<file path="src/rtl/cpu_pkg.sv">
// Shared definitions for the instruction sequencer slice.
// Holds the opcode and sequencer state encodings, the datapath mux select
// constants, the write-strobe bundle type and the program counter increment helper.
package cpu_pkg;

   typedef enum logic [3:0] {
      OP_00  = 4'd0,
      OP_01  = 4'd1,
      OP_02  = 4'd2,
      OP_03  = 4'd3,
      OP_04  = 4'd4,
      OP_05  = 4'd5,
      OP_06  = 4'd6,
      OP_07  = 4'd7,
      OP_08  = 4'd8,
      OP_09  = 4'd9,
      OP_10  = 4'd10,
      OP_11  = 4'd11,
      OP_JMP = 4'd12,
      OP_JZ  = 4'd13,
      OP_NOP = 4'd14,
      OP_HLT = 4'd15
   } opcode_e;

   typedef enum logic [2:0] {
      ST_IDLE      = 3'd0,
      ST_FETCH     = 3'd1,
      ST_DECODE    = 3'd2,
      ST_EXECUTE   = 3'd3,
      ST_WRITEBACK = 3'd4,
      ST_HALT      = 3'd5
   } seq_state_e;

   // Datapath input mux: immediate operand vs. normal register path
   localparam logic [1:0] MUX_IMM = 2'b11;
   localparam logic [1:0] MUX_REG = 2'b00;

   typedef struct packed {
      logic write_a;
      logic write_b;
      logic write_o;
      logic write_cz;
   } strobe_t;

   // Program counter increment; the 4-bit result wraps 15 -> 0 on purpose
   function automatic logic [3:0] pc_inc(input logic [3:0] pc);
      return pc + 4'd1;
   endfunction

endpackage

</file>
<file path="src/rtl/opcode_decoder.sv">
// Combinational opcode decoder.
// Ports:
//   opcode  in  4  opcode to decode
//   strobes out    register write strobes the opcode would raise in WRITEBACK
//   mux_sel out 2  datapath mux select the opcode needs in EXECUTE/WRITEBACK
module opcode_decoder
   import cpu_pkg::*;
(
   input  logic [3:0] opcode,
   output strobe_t    strobes,
   output logic [1:0] mux_sel
);

   // Opcode to strobe/mux table
   always_comb begin
      strobes = '0;
      mux_sel = MUX_REG;
      case (opcode_e'(opcode))
         OP_00: begin
            strobes.write_cz = 1'b1;
         end
         OP_01: begin
            strobes.write_a  = 1'b1;
            strobes.write_cz = 1'b1;
            mux_sel          = MUX_IMM;
         end
         OP_02: begin
            strobes.write_a = 1'b1;
            strobes.write_o = 1'b1;
         end
         OP_03: begin
            strobes.write_a  = 1'b1;
            strobes.write_cz = 1'b1;
         end
         OP_04: begin
            strobes.write_b  = 1'b1;
            strobes.write_cz = 1'b1;
         end
         OP_05: begin
            strobes.write_b = 1'b1;
         end
         OP_06, OP_07, OP_08, OP_09, OP_10, OP_11: begin
            strobes.write_a  = 1'b1;
            strobes.write_cz = 1'b1;
         end
         OP_JMP, OP_JZ, OP_NOP, OP_HLT: begin
            strobes = '0;
         end
         default: begin
            strobes = '0;
            mux_sel = MUX_REG;
         end
      endcase
   end

endmodule

</file>
<file path="src/rtl/instruction_sequencer.sv">
// Instruction sequencer: steps a 4-bit program counter through a program ROM,
// running each instruction through FETCH, DECODE, EXECUTE and WRITEBACK.
// Ports:
//   Clock      in   1  sole clock, rising edge
//   Reset_n    in   1  synchronous active-low reset
//   Run        in   1  free-run back-to-back instructions while high
//   Step       in   1  rising edge requests one instruction while idle
//   Instr      in   8  ROM data ([7:4] opcode, [3:0] immediate), one cycle after PC_Addr
//   Zflag      in   1  zero flag, sampled during EXECUTE
//   PC_Addr    out  4  program counter / ROM address
//   f_4        out  4  latched opcode (ALU function)
//   Immediate  out  4  latched immediate
//   MuxSelect  out  2  datapath input mux select
//   WriteA/B/O/CZ out 1 register write strobes, WRITEBACK only
//   Busy       out  1  high outside IDLE and HALT
//   Halted     out  1  high in HALT
module instruction_sequencer
   import cpu_pkg::*;
(
   input  logic       Clock,
   input  logic       Reset_n,
   input  logic       Run,
   input  logic       Step,
   input  logic [7:0] Instr,
   input  logic       Zflag,
   output logic [3:0] PC_Addr,
   output logic [3:0] f_4,
   output logic [3:0] Immediate,
   output logic [1:0] MuxSelect,
   output logic       WriteA,
   output logic       WriteB,
   output logic       WriteO,
   output logic       WriteCZ,
   output logic       Busy,
   output logic       Halted
);

   seq_state_e state_r;
   seq_state_e state_next_s;
   logic [3:0] pc_r;
   logic [3:0] pc_next_s;
   logic [7:0] ir_r;
   logic       step_d_r;
   logic       step_rise_s;
   logic       zflag_r;
   logic [3:0] op_src_s;
   opcode_e    ir_op_s;
   strobe_t    dec_strobe_s;
   strobe_t    strobe_next_s;
   strobe_t    strobe_r;
   logic [1:0] dec_mux_s;
   logic [1:0] mux_next_s;
   logic [1:0] mux_r;
   logic       busy_next_s;
   logic       busy_r;
   logic       halted_next_s;
   logic       halted_r;

   assign step_rise_s = Step & ~step_d_r;
   assign ir_op_s     = opcode_e'(ir_r[7:4]);

   // Decoder source: the ROM word while it is being latched, the IR afterwards,
   // so the registered mux select is already valid on entry to EXECUTE
   always_comb begin
      op_src_s = ir_r[7:4];
      if (state_r == ST_DECODE) begin
         op_src_s = Instr[7:4];
      end else begin
         op_src_s = ir_r[7:4];
      end
   end

   opcode_decoder u_opcode_decoder (
      .opcode  (op_src_s),
      .strobes (dec_strobe_s),
      .mux_sel (dec_mux_s)
   );

   // Next-state logic; a Step edge only counts while idle and Run takes precedence
   always_comb begin
      state_next_s = state_r;
      case (state_r)
         ST_IDLE: begin
            if (Run || step_rise_s) begin
               state_next_s = ST_FETCH;
            end else begin
               state_next_s = ST_IDLE;
            end
         end
         ST_FETCH: begin
            state_next_s = ST_DECODE;
         end
         ST_DECODE: begin
            if (opcode_e'(Instr[7:4]) == OP_HLT) begin
               state_next_s = ST_HALT;
            end else begin
               state_next_s = ST_EXECUTE;
            end
         end
         ST_EXECUTE: begin
            state_next_s = ST_WRITEBACK;
         end
         ST_WRITEBACK: begin
            if (Run) begin
               state_next_s = ST_FETCH;
            end else begin
               state_next_s = ST_IDLE;
            end
         end
         ST_HALT: begin
            state_next_s = ST_HALT;
         end
         default: begin
            state_next_s = ST_IDLE;
         end
      endcase
   end

   // Program counter update, applied on the edge leaving WRITEBACK
   always_comb begin
      pc_next_s = pc_r;
      if (state_r == ST_WRITEBACK) begin
         case (ir_op_s)
            OP_JMP: begin
               pc_next_s = ir_r[3:0];
            end
            OP_JZ: begin
               if (zflag_r) begin
                  pc_next_s = ir_r[3:0];
               end else begin
                  pc_next_s = pc_inc(pc_r);
               end
            end
            default: begin
               pc_next_s = pc_inc(pc_r);
            end
         endcase
      end else begin
         pc_next_s = pc_r;
      end
   end

   // Output values for the coming state; registering them keeps strobes glitch-free
   always_comb begin
      strobe_next_s = '0;
      mux_next_s    = MUX_REG;
      busy_next_s   = 1'b0;
      halted_next_s = 1'b0;
      if (state_next_s == ST_WRITEBACK) begin
         strobe_next_s = dec_strobe_s;
      end else begin
         strobe_next_s = '0;
      end
      if ((state_next_s == ST_EXECUTE) || (state_next_s == ST_WRITEBACK)) begin
         mux_next_s = dec_mux_s;
      end else begin
         mux_next_s = MUX_REG;
      end
      if ((state_next_s == ST_IDLE) || (state_next_s == ST_HALT)) begin
         busy_next_s = 1'b0;
      end else begin
         busy_next_s = 1'b1;
      end
      if (state_next_s == ST_HALT) begin
         halted_next_s = 1'b1;
      end else begin
         halted_next_s = 1'b0;
      end
   end

   // State, PC, IR and output registers with synchronous reset
   always_ff @(posedge Clock) begin
      if (!Reset_n) begin
         state_r  <= ST_IDLE;
         pc_r     <= 4'd0;
         ir_r     <= 8'd0;
         step_d_r <= 1'b0;
         zflag_r  <= 1'b0;
         strobe_r <= '0;
         mux_r    <= MUX_REG;
         busy_r   <= 1'b0;
         halted_r <= 1'b0;
      end else begin
         state_r  <= state_next_s;
         pc_r     <= pc_next_s;
         step_d_r <= Step;
         if (state_r == ST_DECODE) begin
            ir_r <= Instr;
         end
         if (state_r == ST_EXECUTE) begin
            zflag_r <= Zflag;
         end
         strobe_r <= strobe_next_s;
         mux_r    <= mux_next_s;
         busy_r   <= busy_next_s;
         halted_r <= halted_next_s;
      end
   end

   assign PC_Addr   = pc_r;
   assign f_4       = ir_r[7:4];
   assign Immediate = ir_r[3:0];
   assign MuxSelect = mux_r;
   assign WriteA    = strobe_r.write_a;
   assign WriteB    = strobe_r.write_b;
   assign WriteO    = strobe_r.write_o;
   assign WriteCZ   = strobe_r.write_cz;
   assign Busy      = busy_r;
   assign Halted    = halted_r;

endmodule

</file>
<file path="config.mk">
export PLATFORM = asap7
export DESIGN_NAME = instruction_sequencer
export DESIGN_NICKNAME = d
export VERILOG_FILES = /design/src/rtl/cpu_pkg.sv /design/src/rtl/opcode_decoder.sv /design/src/rtl/instruction_sequencer.sv
export SDC_FILE = /design/constraint.sdc
export NUM_CORES = 1
export LEC_CHECK = 0
export ABC_AREA = 1
export BUFFER_PORTS_ARGS = -buffer_cell BUFx2_ASAP7_75t_R
export CELL_PAD_IN_SITES_DETAIL_PLACEMENT = 1
export CELL_PAD_IN_SITES_GLOBAL_PLACEMENT = 2
export CORE_AREA = 1 1 7 11.6
export CORNER = WC
export DETAILED_ROUTE_END_ITERATION = 16
export DIE_AREA = 0 0 8 12.6
export PLACE_DENSITY = 0.89
export SYNTH_ARGS = -nofsm -noshare
export SYNTH_HDL_FRONTEND = slang
export SYNTH_SLANG_ARGS = --single-unit
</file>
<file path="constraint.sdc">
# times in ps, capacitances in fF
create_clock -name Clock -period 500 [get_ports Clock]
set_input_delay 50 -clock Clock [delete_from_list [all_inputs] [get_ports Clock]]
set_output_delay 50 -clock Clock [all_outputs]
set_load 0.5 [all_outputs]
</file>
<file path="asap7_excerpts/config.mk">
# Some lines of asap7/config.mk
# The design's config.mk overrides what is set with ?=.
export DONT_USE_CELLS          = *x1p*_ASAP7* *xp*_ASAP7*
export DONT_USE_CELLS          += SDF* ICG*
export IO_PLACER_H             ?= M4
export IO_PLACER_V             ?= M5
export PLACE_DENSITY ?= 0.60
export MIN_ROUTING_LAYER       ?= M2
export MIN_CLK_ROUTING_LAYER   ?= M4
export MAX_ROUTING_LAYER       ?= M7
</file>
<file path="asap7_excerpts/tech.lef">
# Some lines of asap7/lef/asap7_tech_1x_201209.lef
LAYER M2
  TYPE ROUTING ;
  DIRECTION HORIZONTAL ;
  WIDTH 0.018 ;
  PITCH 0.045 0.036 ;
END M2
LAYER M3
  TYPE ROUTING ;
  DIRECTION VERTICAL ;
  PITCH 0.036 ;
  WIDTH 0.018 ;
END M3
LAYER M4
  TYPE ROUTING ;
  DIRECTION HORIZONTAL ;
  PITCH 0.048 ;
  WIDTH 0.024 ;
END M4
LAYER M5
  TYPE ROUTING ;
  DIRECTION VERTICAL ;
  PITCH 0.048 ;
  WIDTH 0.024 ;
END M5
LAYER M6
  TYPE ROUTING ;
  DIRECTION HORIZONTAL ;
  PITCH 0.064 ;
  WIDTH 0.032 ;
END M6
LAYER M7
  TYPE ROUTING ;
  DIRECTION VERTICAL ;
  PITCH 0.064 ;
  WIDTH 0.032 ;
  TYPE ROUTING ;
  DIRECTION VERTICAL ;
END M7
# Some lines of asap7/lef/asap7sc7p5t_28_R_1x_220121a.lef
SITE asap7sc7p5t
  CLASS CORE ;
  SIZE 0.054 BY 0.270 ;
END asap7sc7p5t
</file>
<file path="asap7_excerpts/setRC.tcl">
# Some lines of asap7/setRC.tcl
# Resistance in kohm and capacitance in fF, per um of wire. Final timing uses extracted values instead.
set_layer_rc -layer M2 -resistance 4.62311E-02 -capacitance 1.84542E-01
set_layer_rc -layer M3 -resistance 3.63251E-02 -capacitance 1.53955E-01
set_layer_rc -layer M4 -resistance 2.03083E-02 -capacitance 1.89434E-01
set_layer_rc -layer M5 -resistance 1.93005E-02 -capacitance 1.71593E-01
set_layer_rc -layer M6 -resistance 1.18619E-02 -capacitance 1.76146E-01
set_layer_rc -layer M7 -resistance 1.25311E-02 -capacitance 1.47030E-01
set_wire_rc -signal -resistance 3.23151E-02 -capacitance 1.73323E-01
set_wire_rc -clock -resistance 5.13971E-02 -capacitance 1.44549E-01
</file>
<file path="asap7_excerpts/cells.lib">
/* An excerpt, not the whole library; the values are those that the flow read. It holds, for a
   selection of cell families, the type with the most instances after synthesis (run 1). It also
   covers part of the worst setup path after layout (run 1). Some of that path's arcs have their
   delay table, with only the index points near the path's slews and loads. All files have the units
   and conditions of the first. Other cells, attributes and tables are omitted. */
/* asap7/lib/NLDM/asap7sc7p5t_INVBUF_RVT_SS_nldm_220122.lib.gz */
library (asap7sc7p5t_INVBUF_RVT_SS_nldm_211120) {
  delay_model : table_lookup;
  capacitive_load_unit (1,ff);
  leakage_power_unit : "1pW";
  time_unit : "1ps";
  voltage_unit : "1V";
  input_threshold_pct_fall : 50;
  input_threshold_pct_rise : 50;
  nom_temperature : 100;
  nom_voltage : 0.63;
  output_threshold_pct_fall : 50;
  output_threshold_pct_rise : 50;
  slew_lower_threshold_pct_fall : 10;
  slew_lower_threshold_pct_rise : 10;
  slew_upper_threshold_pct_fall : 90;
  slew_upper_threshold_pct_rise : 90;
  operating_conditions (PVT_0P63V_100C) {
    process : 1;
    temperature : 100;
    voltage : 0.63;
  }
  lu_table_template (delay_template_7x7_x1) {
    variable_1 : input_net_transition;
    variable_2 : total_output_net_capacitance;
  }
  cell (INVx1_ASAP7_75t_R) {
    area : 0.04374;
    leakage_power () {
      value : 707.158;
    }
    pin (Y) {
      direction : output;
      function : "!A";
    }
    pin (A) {
      direction : input;
      capacitance : 0.578766;
    }
  }
  cell (INVx4_ASAP7_75t_R) {
    area : 0.08748;
    pin (Y) {
      direction : output;
      function : "!A";
      timing () {
        related_pin : "A";
        timing_sense : negative_unate;
        timing_type : combinational;
        cell_rise (delay_template_7x7_x1) {
          index_1 ("20, 40, 80, 160");
          index_2 ("5.76, 11.52");
          values ( \
            "19.4828, 28.7898", \
            "26.0585, 36.3191", \
            "34.9555, 49.2317", \
            "46.2314, 66.203" \
          );
        }
      }
    }
    pin (A) {
      direction : input;
      capacitance : 2.17094;
    }
  }
}
/* asap7/lib/NLDM/asap7sc7p5t_OA_RVT_SS_nldm_211120.lib.gz */
library (asap7sc7p5t_OA_RVT_SS_nldm_211120) {
  lu_table_template (delay_template_7x7_x1) {
    variable_1 : input_net_transition;
    variable_2 : total_output_net_capacitance;
  }
  cell (OAI21x1_ASAP7_75t_R) {
    area : 0.11664;
    leakage_power () {
      value : 1909.21;
    }
    pin (Y) {
      direction : output;
      function : "(!A1 * !A2) + (!B)";
      timing () {
        related_pin : "A2";
        timing_sense : negative_unate;
        timing_type : combinational;
        cell_fall (delay_template_7x7_x1) {
          index_1 ("40, 80");
          index_2 ("1.44, 2.88, 5.76, 11.52");
          values ( \
            "22.7291, 29.7873, 42.5537, 67.5374", \
            "29.6402, 38.1555, 52.697, 78.3975" \
          );
        }
      }
    }
    pin (A1) {
      direction : input;
      capacitance : 1.02824;
    }
    pin (A2) {
      direction : input;
      capacitance : 0.874367;
    }
    pin (B) {
      direction : input;
      capacitance : 1.16756;
    }
  }
}
/* asap7/lib/NLDM/asap7sc7p5t_SEQ_RVT_SS_nldm_220123.lib */
library (asap7sc7p5t_SEQ_RVT_SS_nldm_220123) {
  lu_table_template (delay_template_7x7) {
    variable_1 : input_net_transition;
    variable_2 : total_output_net_capacitance;
  }
  cell (DFFHQNx1_ASAP7_75t_R) {
    area : 0.2916;
    leakage_power () {
      value : 3148.24;
    }
    pin (QN) {
      direction : output;
      function : "IQN";
      timing () {
        related_pin : "CLK";
        timing_sense : non_unate;
        timing_type : rising_edge;
        cell_rise (delay_template_7x7) {
          index_1 ("20, 40, 80");
          index_2 ("2.88, 5.76");
          values ( \
            "94.5251, 115.641", \
            "101.323, 122.435", \
            "111.686, 132.8" \
          );
        }
      }
    }
    pin (CLK) {
      direction : input;
      capacitance : 0.446638;
    }
    pin (D) {
      direction : input;
      capacitance : 0.524726;
    }
    ff (IQN,IQNN) {
      clocked_on : "CLK";
      next_state : "!D";
    }
  }
}
/* asap7/lib/NLDM/asap7sc7p5t_SIMPLE_RVT_SS_nldm_211120.lib.gz */
library (asap7sc7p5t_SIMPLE_RVT_SS_nldm_211120) {
  lu_table_template (delay_template_7x7_x1) {
    variable_1 : input_net_transition;
    variable_2 : total_output_net_capacitance;
  }
  cell (NAND2x1_ASAP7_75t_R) {
    area : 0.08748;
    leakage_power () {
      value : 1019.9;
    }
    pin (Y) {
      direction : output;
      function : "(!A) + (!B)";
      timing () {
        related_pin : "B";
        timing_sense : negative_unate;
        timing_type : combinational;
        cell_rise (delay_template_7x7_x1) {
          index_1 ("20, 40, 80");
          index_2 ("1.44, 2.88");
          values ( \
            "22.3197, 31.8669", \
            "29.3877, 39.2225", \
            "39.3122, 52.6255" \
          );
        }
      }
    }
    pin (A) {
      direction : input;
      capacitance : 0.924899;
    }
    pin (B) {
      direction : input;
      capacitance : 0.924444;
    }
  }
  cell (NAND2x2_ASAP7_75t_R) {
    area : 0.1458;
    pin (Y) {
      direction : output;
      function : "(!A) + (!B)";
      timing () {
        related_pin : "B";
        timing_sense : negative_unate;
        timing_type : combinational;
        cell_rise (delay_template_7x7_x1) {
          index_1 ("20, 40");
          index_2 ("5.76, 11.52");
          values ( \
            "32.0957, 50.7864", \
            "39.4848, 58.0699" \
          );
        }
      }
    }
    pin (A) {
      direction : input;
      capacitance : 1.79122;
    }
    pin (B) {
      direction : input;
      capacitance : 1.91095;
    }
  }
  cell (NOR2x2_ASAP7_75t_R) {
    area : 0.1458;
    pin (Y) {
      direction : output;
      function : "(!A * !B)";
      timing () {
        related_pin : "B";
        timing_sense : negative_unate;
        timing_type : combinational;
        cell_rise (delay_template_7x7_x1) {
          index_1 ("20, 40, 80");
          index_2 ("1.44, 2.88");
          values ( \
            "16.6781, 21.4803", \
            "20.7427, 27.0768", \
            "25.6614, 34.1829" \
          );
        }
        cell_fall (delay_template_7x7_x1) {
          index_1 ("80, 160, 320");
          index_2 ("2.88, 5.76");
          values ( \
            "35.3628, 46.5631", \
            "48.7032, 64.3616", \
            "67.5355, 89.3344" \
          );
        }
      }
    }
    pin (A) {
      direction : input;
      capacitance : 1.81013;
    }
    pin (B) {
      direction : input;
      capacitance : 1.92722;
    }
  }
}
</file>
; Use of the excerpt's cells after synthesis (run 1)
[synth_cells_by_type]
columns = cell, n, total_area_um2
row1 = INVx1, 32, 1.400
row2 = DFFHQNx1, 24, 6.998
row3 = OAI21x1, 19, 2.216
row4 = NAND2x1, 14, 1.225
row5 = NOR2x2, 4, 0.583
row6 = NAND2x2, 3, 0.437
row7 = INVx4, 1, 0.087
row8 = types not in the excerpt (20), 67, 7.334
row9 = total, 164, 20.281

; Worst setup path after layout (run 1), arc by arc
; Loads are pin plus wire capacitance. Wire resistance can move a delay away from a plain table lookup.
[layout_launch]
kind = register to register
launch_clk_at_ps = 72.7
[layout_path_arcs]
columns = cell, pins, edges, input_wire_delay_ps, input_transition_ps, fanout, output_load_fF, arc_delay_ps, out_arrival_ps
row1 = DFFHQNx1, CLK -> QN, rise -> rise, 0.0, 61.7, 5, 4.30, 117.2, 189.9
row2 = INVx2, A -> Y, rise -> fall, 0.3, 80.0, 3, 3.31, 32.9, 223.1
row3 = NAND2x2, B -> Y, fall -> rise, 0.3, 36.3, 11, 11.49, 55.7, 279.1
row4 = NOR2x2, B -> Y, rise -> fall, 1.8, 104.0, 6, 5.68, 51.3, 332.2
row5 = INVx4, A -> Y, fall -> rise, 0.6, 53.9, 9, 7.66, 32.7, 365.5
row6 = OAI21x1, A2 -> Y, rise -> fall, 0.9, 41.9, 4, 4.24, 36.1, 402.5
row7 = NAND2x1, B -> Y, fall -> rise, 0.2, 51.3, 2, 2.21, 37.9, 440.6
row8 = OAI21x1, A2 -> Y, rise -> fall, 0.1, 45.7, 1, 2.02, 26.6, 467.3
row9 = NOR2x2, B -> Y, fall -> rise, 0.2, 34.3, 1, 0.60, 16.1, 483.6
[layout_path_end]
arrival_time_ps = 483.7
t_required_ps = 553.1
setup_slack_ps = 69.4

==> results of run 1 <==
## cell families (layout without fill, tap and decap cells)
logic type | after synthesis | in the layout
xor+xnor | 1 | 1
buf+inv | 45 | 81
flops | 24 | 24
compound gates | 42 | 42
simple gates | 52 | 52
## per-layer routing
| metal | up-vias | GRT usage, % |
|---|---|---|
| M1 | 579 | - |
| M2 | 692 | 8.78 |
| M3 | 50 | 11.7 |
| M4 | 19 | 1.17 |
| M5 | 0 | 2.71 |
| M6 | 0 | 0 |
| M7 | - | 0 |
## layout by cell type (no fill, tap or decap), types with 2 or more instances in the layout
| cell | count |
|---|---|
| BUFx2 | 41 |
| INVx2 | 4 |
| OAI21x1 | 19 |
| AND3x1 | 4 |
| NAND3x1 | 6 |
| AOI21x1 | 7 |
| AND4x1 | 2 |
| AND2x2 | 2 |
| NOR3x1 | 2 |
| NAND2x2 | 3 |
| NOR2x2 | 4 |
| NAND2x1 | 14 |
| INVx1 | 32 |
| DFFHQNx1 | 24 |
| NOR2x1 | 12 |
| OA21x2 | 13 |
| AO21x1 | 2 |
## timing repair
action                    CTS  global route
resized for setup           0             0
hold endpoints to repair    1             4
hold buffers                1             4
## final timing paths
check	from	endpoint	slack, ps	cells after the start
setup / recovery	state_r[1]	WriteCZ	69	8
hold reg to reg	ir_r[3]	PC_Addr[3]	95	2
hold / removal	Instr[6]	ir_r[6]	22	3
setup reg to reg	state_r[1]	WriteCZ	69	8
## where the power goes
| group | leakage, nW | switching (mW) | internal [mW] |
|---|---|---|---|
| sequential | 62.8 | 0.00342 | 0.0503 |
| clock | 4.71 | 0.0132 | 0.00768 |
| combinational | 230 | 0.0242 | 0.0150 |
| total | 298 | 0.0408 | 0.0730 |
## flip-flops by register name, summed over array words and instances (netlist names)
| name | count |
|---|---|
| ir_r | 8 |
| PC_Addr | 4 |
| state_r | 3 |
| Busy | 1 |
| Halted | 1 |
| MuxSelect | 1 |
| WriteA | 1 |
| WriteB | 1 |
| WriteCZ | 1 |
| WriteO | 1 |
| step_d_r | 1 |
| zflag_r | 1 |
## area by class of cell
| type | instances | area [sq um] |
|---|---|---|
| clock buffers | 4 | 0.335 |
| fillers | 421 | 36.2 |
| inverters | 39 | 1.94 |
| multi-input cells | 95 | 10.5 |
| flip-flops and latches | 24 | 7.00 |
| well taps | 76 | 2.22 |
| repair buffers | 38 | 2.77 |
## metrics by stage
stage | util (%) | cells | area, sq um
after CTS | 40.1 | 272 | 24.4
final | 40.6 | 276 | 24.7
after global placement | 39.4 | 267 | 24.0
after detailed placement | 39.4 | 267 | 24.0
after global routing | 40.6 | 276 | 24.7
after floorplan | - | 164 | 20.3
## worst max-delay path, cell delays in order (launching register included)
cell and delay, ps:
DFFHQNx1 117, INVx2 33, NAND2x2 56, NOR2x2 51
INVx4 33, OAI21x1 36, NAND2x1 38, OAI21x1 27
NOR2x2 16
==> reports/results.tsv, run 1 <==
stage	metric	value	unit
routing	wl_m4	23	um
sta	holdWs	22.2	ps
synth	yosysTopAreaCellShare	34.5	%
clock_network	cts_tree	built	
synth	syn_avg_cell_area	0.124	sq um
synth	synthAdderAreaFrac	0	%
synth	synth_top_cell_by_area	DFFHQNx1	
floorplanning	die_w	8	um
synth	synth_xor_area_share	0.791	%
clock_network	cts_root_buf	BUFx2	
synth	synth_cell_type_count	27	
critical_path	critPathLaunchType	flip-flop	
pwr	power	0.114	mW
finish	num_antenna_cells	0	
finish	drive_gt1_share	37.5	%
synth	synth_area_leaders	DFFHQNx1 35%, OAI21x1 11%, INVx1 6.9%, OA21x2 6.5%, NAND2x1 6.0%	
synth	seq_area_frac_synth	34.5	%
critical_path	arrival	484	ps
finish	area_delta_synth_final	21.9	%
routing	antenna_left	0	
sta	fin_worst_skew	6.93	ps
pwr	p_leak	298	nW
finish	nets	214	
routing	routed_wl	387	um
routing	wl_m2	122	um
sta	rsz0062_at_grt	false	
synth	yosys_warnings	1	
clock_network	clock_latency	73	ps
critical_path	required	553	ps
synth	async_flop_share	0	%
floorplanning	fp.dieH	12.6	um
pwr	pwr_density_cell	4620	mW/mm^2
routing	firstDrtPassIters	2	
pwr	vdd_drop_max	0.842	mV
sta	finalSetupViolations	0	
sta	fin_crit_sh	86.1	%
placement	io_buffers	32	
critical_path	end_kind	flip-flop	
synth	syn_inst	164	
job	max_cap_violations	0	
routing	drc	0	
global_routing	grt_max_degree	17	
routing	wl_m3	222	um
routing	top_layer	M5	
clock_network	cts_setup_buffers	0	
synth	ys_ff_latch	24	
routing	vias	1340	
floorplanning	dieArea	101	sq um
sta	fmax	2.32	GHz
sta	worst_slack	69.4	ps
synth	synth_ff_type	DFFHQNx1	
sta	drv_slew	0	
global_routing	grt_pass1_vias	1412	
synth	synth-simple-area-share	27.8	%
sta	hold_viol_final	0	
placement	place_hpwl	338	um
floorplanning	core_area	60.9	sq um
synth	synth-compound-area-share	22.9	%
clock_network	path_clk_slew	62	ps
sta	worstMarginPinSlew	115	ps
global_routing	grt_pass1_wl	641	um
worst_hold_path	worst_hold_path_type	input port to flip-flop	
critical_path	critPathKind	flip-flop to flip-flop	
placement	place_ws	76.8	ps
clock_network	cts_made_buffers	3	
synth	yosysMostFrequentCell	INVx1	
critical_path	worstPathMaxFanout	11	
floorplanning	fp-row-count	38	
sta	period_minus_slack	431	ps
placement	gp_congestion	0.489	
floorplanning	io-pin-count	33	
synth	synth_fp_nets	177	
global_routing	grt_usage	5.05	%
routing	first_iter_violations	32	
synth	synth_comb_area_leader	simple AND/OR/NAND/NOR gates	
synth	synth_common_cells	32 x INVx1, 24 x DFFHQNx1, 19 x OAI21x1	
clock_network	h-tree-depth	1	
routing	wl_per_cell	1.40	um
clock_network	cts_num_sinks	24	
floorplanning	start_util	33.3	%
global_routing	overflow	0	
sta	relSlewSlack	64.0	%
synth	syn_area	20.3	sq um
run_status	status	finished clean	
sta	fin_tns_setup	0	ps
routing	vias_per_cell	4.86	
clock_network	cts_buffer_depth	2	
Power figures use the tool's default switching activity.
==> run 2: changes to the inputs <==
Settings changed: CORE_AREA 1 1 7 11.6 to 1 1 7.3 12, DIE_AREA 0 0 8 12.6 to 0 0 8.3 13, PLACE_DENSITY 0.89 to 0.87.
Clock period 500 ps to 370 ps, I/O delays scaled along.
==> reports/results.tsv, run 2 (synthesis gave the netlist of run 1 again) <==
stage	metric	value	unit	change
critical_path	worstPathCellList	NAND2x2, BUFx6f, OAI21x1, NAND2x2, BUFx2, AND4x1		
clock_network	cts_buffer_depth	2		unchanged
sta	fin_worst_skew	4.42	ps	-2.52 ps
routing	firstDrtPassIters	2		unchanged
floorplanning	die_w	8.30	um	+3.8%
pwr	vdd_drop_max	1.38	mV	+64%
floorplanning	fp-row-count	40		+5.3%
routing	vias_per_cell	4.92		+1.4%
routing	first_iter_violations	7		-78%
global_routing	grt_max_degree	17		unchanged
finish	nets	225		+5.1%
finish	fin_area	25.8	sq um	+4.5%
global_routing	grt_pass1_vias	1448		+2.5%
worst_hold_path	holdPathEnd	step_d_r		
pwr	power	0.161	mW	+41%
global_routing	overflow	0		unchanged
sta	fin_tns_setup	0	ps	unchanged
critical_path	arrival	410	ps	-73 ps
sta	period_minus_slack	353	ps	-77.5 ps
finish	layout_commonest_cell	BUFx2		
placement	place_ws	-1.34	ps	-78.1 ps
clock_network	cts_tree	built		
floorplanning	core_area	67.7	sq um	+11%
routing	drc	0		unchanged
critical_path	worst_path_most_repeated_cell	NAND2x2		
sta	hold_viol_final	0		unchanged
finish	instances_no_fill	290		+5.1%
critical_path	worst-path-buf-inv	2		unchanged
clock_network	cts_root_buf	BUFx4		
critical_path	required	427	ps	-126 ps
routing	wl_per_cell	1.40	um	about the same
floorplanning	dieArea	108	sq um	+7.0%
finish	final_cell_mix	46 x BUFx2, 32 x INVx1, 24 x DFFHQNx1		
critical_path	critPathLaunchType	flip-flop		
critical_path	end_kind	flip-flop		
pwr	p_leak	319	nW	+7.0%
placement	io_buffers	32		unchanged
sta	rsz0062_at_grt	false		
clock_network	clock_latency	77	ps	+4 ps
finish	largest_reg_flops	8		unchanged
finish	drive_gt1_share	41.0	%	+3.5 points
worst_hold_path	hp-start	Step		
sta	worst_slack	16.9	ps	-52.5 ps
critical_path	worstPathMaxFanout	6		-5
critical_path	critical_path.top_delay_family	simple AND/OR/NAND/NOR gates		
global_routing	grt_usage	5.07	%	+0.025 points
clock_network	cts_made_buffers	3		unchanged
sta	fin_crit_sh	95.4	%	+9.3 points
critical_path	r2r_start	state_r[2]		
floorplanning	fp.dieH	13	um	+3.2%
sta	drv_slew	0		unchanged
clock_network	cts_num_sinks	24		unchanged
finish	utilization	38.2	%	-2.4 points
critical_path	cpPeakStageDelay	112	ps	-5 ps
critical_path	slowest_stage	DFFHQNx1		
worst_hold_path	hold_path_depth	3		unchanged
finish	top_register	ir_r		
placement	gp_congestion	0.527		+7.8%
finish	num_antenna_cells	0		unchanged
worst_hold_path	worst_hold_path_type	input port to flip-flop		
placement	post_dp_cell_area	24.8	sq um	+3.2%
clock_network	h-tree-depth	1		unchanged
sta	fmax	2.83	GHz	+22%
floorplanning	start_util	30.0	%	-3.3 points
critical_path	r2r.worst_path.cells	6		-2
sta	holdWs	16.9	ps	-5.27 ps
critical_path	r2r_end	WriteB		
sta	relSlewSlack	67.2	%	+3.2 points
run_status	status	finished clean		
routing	routed_wl	407	um	+5.2%
pwr	pwr_density_cell	6240	mW/mm^2	+35%
placement	place_inst	279		+4.5%
placement	place_hpwl	348	um	+2.9%
routing	antenna_left	0		unchanged
global_routing	grt_pass1_wl	656	um	+2.3%
critical_path	critPathKind	flip-flop to flip-flop		
job	max_cap_violations	0		unchanged
sta	worstMarginPinSlew	105	ps	-10.1 ps
critical_path	crit_start	state_r[2]		
critical_path	reg2reg_slack	17	ps	-53 ps
clock_network	path_clk_slew	37	ps	-24 ps
routing	vias	1427		+6.5%
sta	finalSetupViolations	0		unchanged
floorplanning	io-pin-count	33		unchanged
finish	area_delta_synth_final	27.3	%	
==> run 2: per-layer routing <==
layer	vias up	wire [um]	GRT usage (%)
M1	600	-	-
M2	757	133	8.51
M3	52	229	11.7
M4	18	27	1.83
M5	0	17	2.59
M6	0	0	0
M7	-	0	0
==> run 2: area by class of cell <==
type	count	area [sq um]
Fill cell	450	41.8
Timing Repair Buffer	49	3.73
Multi-Input combinational cell	95	10.5
Inverter	39	1.94
Sequential cell	24	7.00
Clock buffer	3	0.306
Tap cell	80	2.33
==> run 2: what timing repair did <==
item | CTS | global route
gates resized for setup | 1 | 0
hold buffers | 5 | 0
hold endpoints to repair | 5 | 0
pin swaps | 0 | 1
setup buffers | 1 | 2
setup endpoints to repair | 3 | 3
==> run 2: report_power, final <==
part,internal (mW),leakage (nW),switching (mW)
Clock,0.0116,4.95,0.0175
Combinational,0.0243,251,0.0354
Sequential,0.0681,62.8,0.00379
==> run 2: worst max-delay path by stage <==
stage / to / slack, ps / cells past startpoint
2_1_floorplan: WriteCZ / 8 / 9
3_3_place_gp: WriteB / 5 / 6
3_5_place_dp: WriteB / -1 / 6
4_1_cts: WriteCZ / 5 / 8
5_1_grt: WriteCZ / 3 / 8
6_report: WriteB / 17 / 6
==> run 2: worst min-delay path: cells and delay by family <==
kind / cells / cell delay (ps)
simple gates: 1 / 30
buf+inv: 2 / 52
==> run 3: changes to the inputs <==
Settings changed: CORE_AREA 1 1 7.3 12 to 2 2 8.3 13, DIE_AREA 0 0 8.3 13 to 0 0 10.3 15.
==> reports/results.tsv, run 3 (synthesis gave the netlist of run 1 again) <==
stage	metric	value	unit	change
clock_network	clock_latency	77	ps	about the same
sta	hold_viol_final	0		unchanged
sta	finalSetupViolations	0		unchanged
clock_network	cts_root_buf	BUFx4		
floorplanning	fp-row-count	40		unchanged
critical_path	slowest_stage	DFFHQNx1		
finish	n_fill_cell	451		+0.22%
sta	fmax	2.82	GHz	-0.52%
floorplanning	start_util	30.2	%	+0.26 points
global_routing	grt_pass1_vias	1513		+4.5%
sta	fin_crit_sh	95.9	%	+0.50 points
sta	relSlewSlack	67.6	%	+0.42 points
floorplanning	core_area	67.1	sq um	-0.86%
routing	wl_m4	18	um	-33%
critical_path	end_kind	flip-flop		
routing	drc	0		unchanged
global_routing	grt_max_degree	17		unchanged
placement	gp_congestion	0.485		-7.9%
global_routing	overflow	0		unchanged
finish	instances_no_fill	295		+1.7%
sta	fin_tns_setup	0	ps	unchanged
routing	firstDrtPassIters	2		unchanged
floorplanning	fp.dieH	15	um	+15%
routing	wl_m3	239	um	+4.4%
routing	first_iter_violations	34		+27
placement	place_hpwl	376	um	+8.0%
clock_network	path_clk_slew	37	ps	about the same
critical_path	cpPeakStageDelay	115	ps	+3 ps
floorplanning	die_w	10.3	um	+24%
sta	drv_slew	0		unchanged
floorplanning	io-pin-count	33		unchanged
finish	drive_gt1_share	42.3	%	+1.4 points
job	max_cap_violations	0		unchanged
placement	place_inst	284		+1.8%
global_routing	grt_usage	3.59	%	-1.5 points
clock_network	cts_buffer_depth	2		unchanged
routing	routed_wl	431	um	+5.9%
finish	final_cell_mix	48 x BUFx2, 32 x INVx1, 24 x DFFHQNx1		
critical_path	required	431	ps	+4 ps
clock_network	h-tree-depth	1		unchanged
placement	io_buffers	32		unchanged
routing	vias_per_cell	4.80		-2.4%
critical_path	critPathLaunchType	flip-flop		
routing	wl_m2	139	um	+4.5%
routing	vias	1417		-0.70%
run_status	status	finished clean		
finish	nets	230		+2.2%
sta	rsz0062_at_grt	false		
finish	largest_reg_flops	8		unchanged
finish	num_antenna_cells	0		unchanged
finish	top_register	ir_r		
pwr	vdd_drop_max	1.75	mV	+26%
critical_path	arrival	416	ps	+6 ps
sta	worstMarginPinSlew	104	ps	-1.35 ps
finish	layout_commonest_cell	BUFx2		
worst_hold_path	worst_hold_path_type	input port to flip-flop		
routing	antenna_left	0		unchanged
placement	post_dp_cell_area	25.3	sq um	+1.9%
pwr	p_leak	329	nW	+3.3%
clock_network	cts_tree	built		
critical_path	critPathKind	flip-flop to flip-flop		
critical_path	worstPathCellList	NAND2x2, BUFx3, OAI21x1, NAND2x1, NAND2x2, INVx2, NOR2x2, NOR2x2		
clock_network	cts_num_sinks	24		unchanged
sta	period_minus_slack	355	ps	+1.85 ps
finish	area_delta_synth_final	29.6	%	
clock_network	cts_made_buffers	3		unchanged
critical_path	worstPathMaxFanout	5		-1
sta	fin_worst_skew	4.09	ps	-0.328 ps
pwr	power	0.164	mW	+1.7%
routing	wl_per_cell	1.46	um	+4.1%
finish	fin_area	26.3	sq um	+1.8%
floorplanning	dieArea	155	sq um	+43%
global_routing	grt_pass1_wl	706	um	+7.6%
pwr	pwr_density_cell	6230	mW/mm^2	about the same
-- run 3: cell types whose count changed in the layout (fill, tap and decap cells not counted) --
cell and delta:
BUFx2 +2, BUFx3 +2, BUFx6f +1
-- run 3: area by class of cell --
cell class	instances	area (sq um)	area share, %
Clock buffer	3	0.306	1.16
Inverter	39	1.94	7.38
Multi-Input combinational cell	95	10.5	40.0
Sequential cell	24	7.00	26.6
Tap cell	80	2.33	8.87
Timing Repair Buffer	54	4.20	16.0
-- run 3: worst paths after layout --
check / slack, ps / to / startpoint / cells past startpoint
min reg2reg: 98 / PC_Addr[3] / PC_Addr[3] / 2
max reg2reg: 15 / WriteCZ / state_r[2] / 8
min: 9 / ir_r[6] / Instr[6] / 3
max: 15 / WriteCZ / state_r[2] / 8
-- run 3: critical path: cells and delay by family (launching register included) --
kind / cells / cell delay, ps
AO/OA/AOI/OAI: 1 / 17
AND/OR/NAND/NOR: 5 / 149
flip-flops: 1 / 115
buffers and inverters: 2 / 57
-- run 3: timing repair --
| action | CTS | global route |
|---|---|---|
| resized for setup | 0 | 1 |
| setup buffers | 0 | 3 |
| endpoints found under the setup margin | 0 | 5 |
| hold endpoints to repair | 5 | 0 |
| hold buffers | 5 | 0 |
-- run 3: stage by stage --
stage	util, %	setup WS [ps]	hold slack (ps)
2_1_floorplan	-	7.95	48.0
3_3_place_gp	37.7	5.66	79.2
6_report	39.2	15.1	9.40
5_1_grt	39.2	1.38	6.93
4_1_cts	38.7	2.98	7.51
3_5_place_dp	37.7	5.58	79.1
-- run 3: where the power goes --
group	internal, mW	switching (mW)
clock	0.0115	0.0172
sequential	0.0681	0.00388
combinational	0.0270	0.0358
total	0.107	0.0569
-- run 3: per-layer routing --
| metal | vias to the layer above | GRT usage (%) | share of wire, % |
|---|---|---|---|
| M7 | - | 0 | 0 |
| M6 | 0 | 0 | 0 |
| M5 | 0 | 2.59 | 7.7 |
| M4 | 24 | 0.891 | 4.2 |
| M3 | 42 | 8.33 | 55 |
| M2 | 741 | 5.59 | 32 |
| M1 | 610 | - | - |
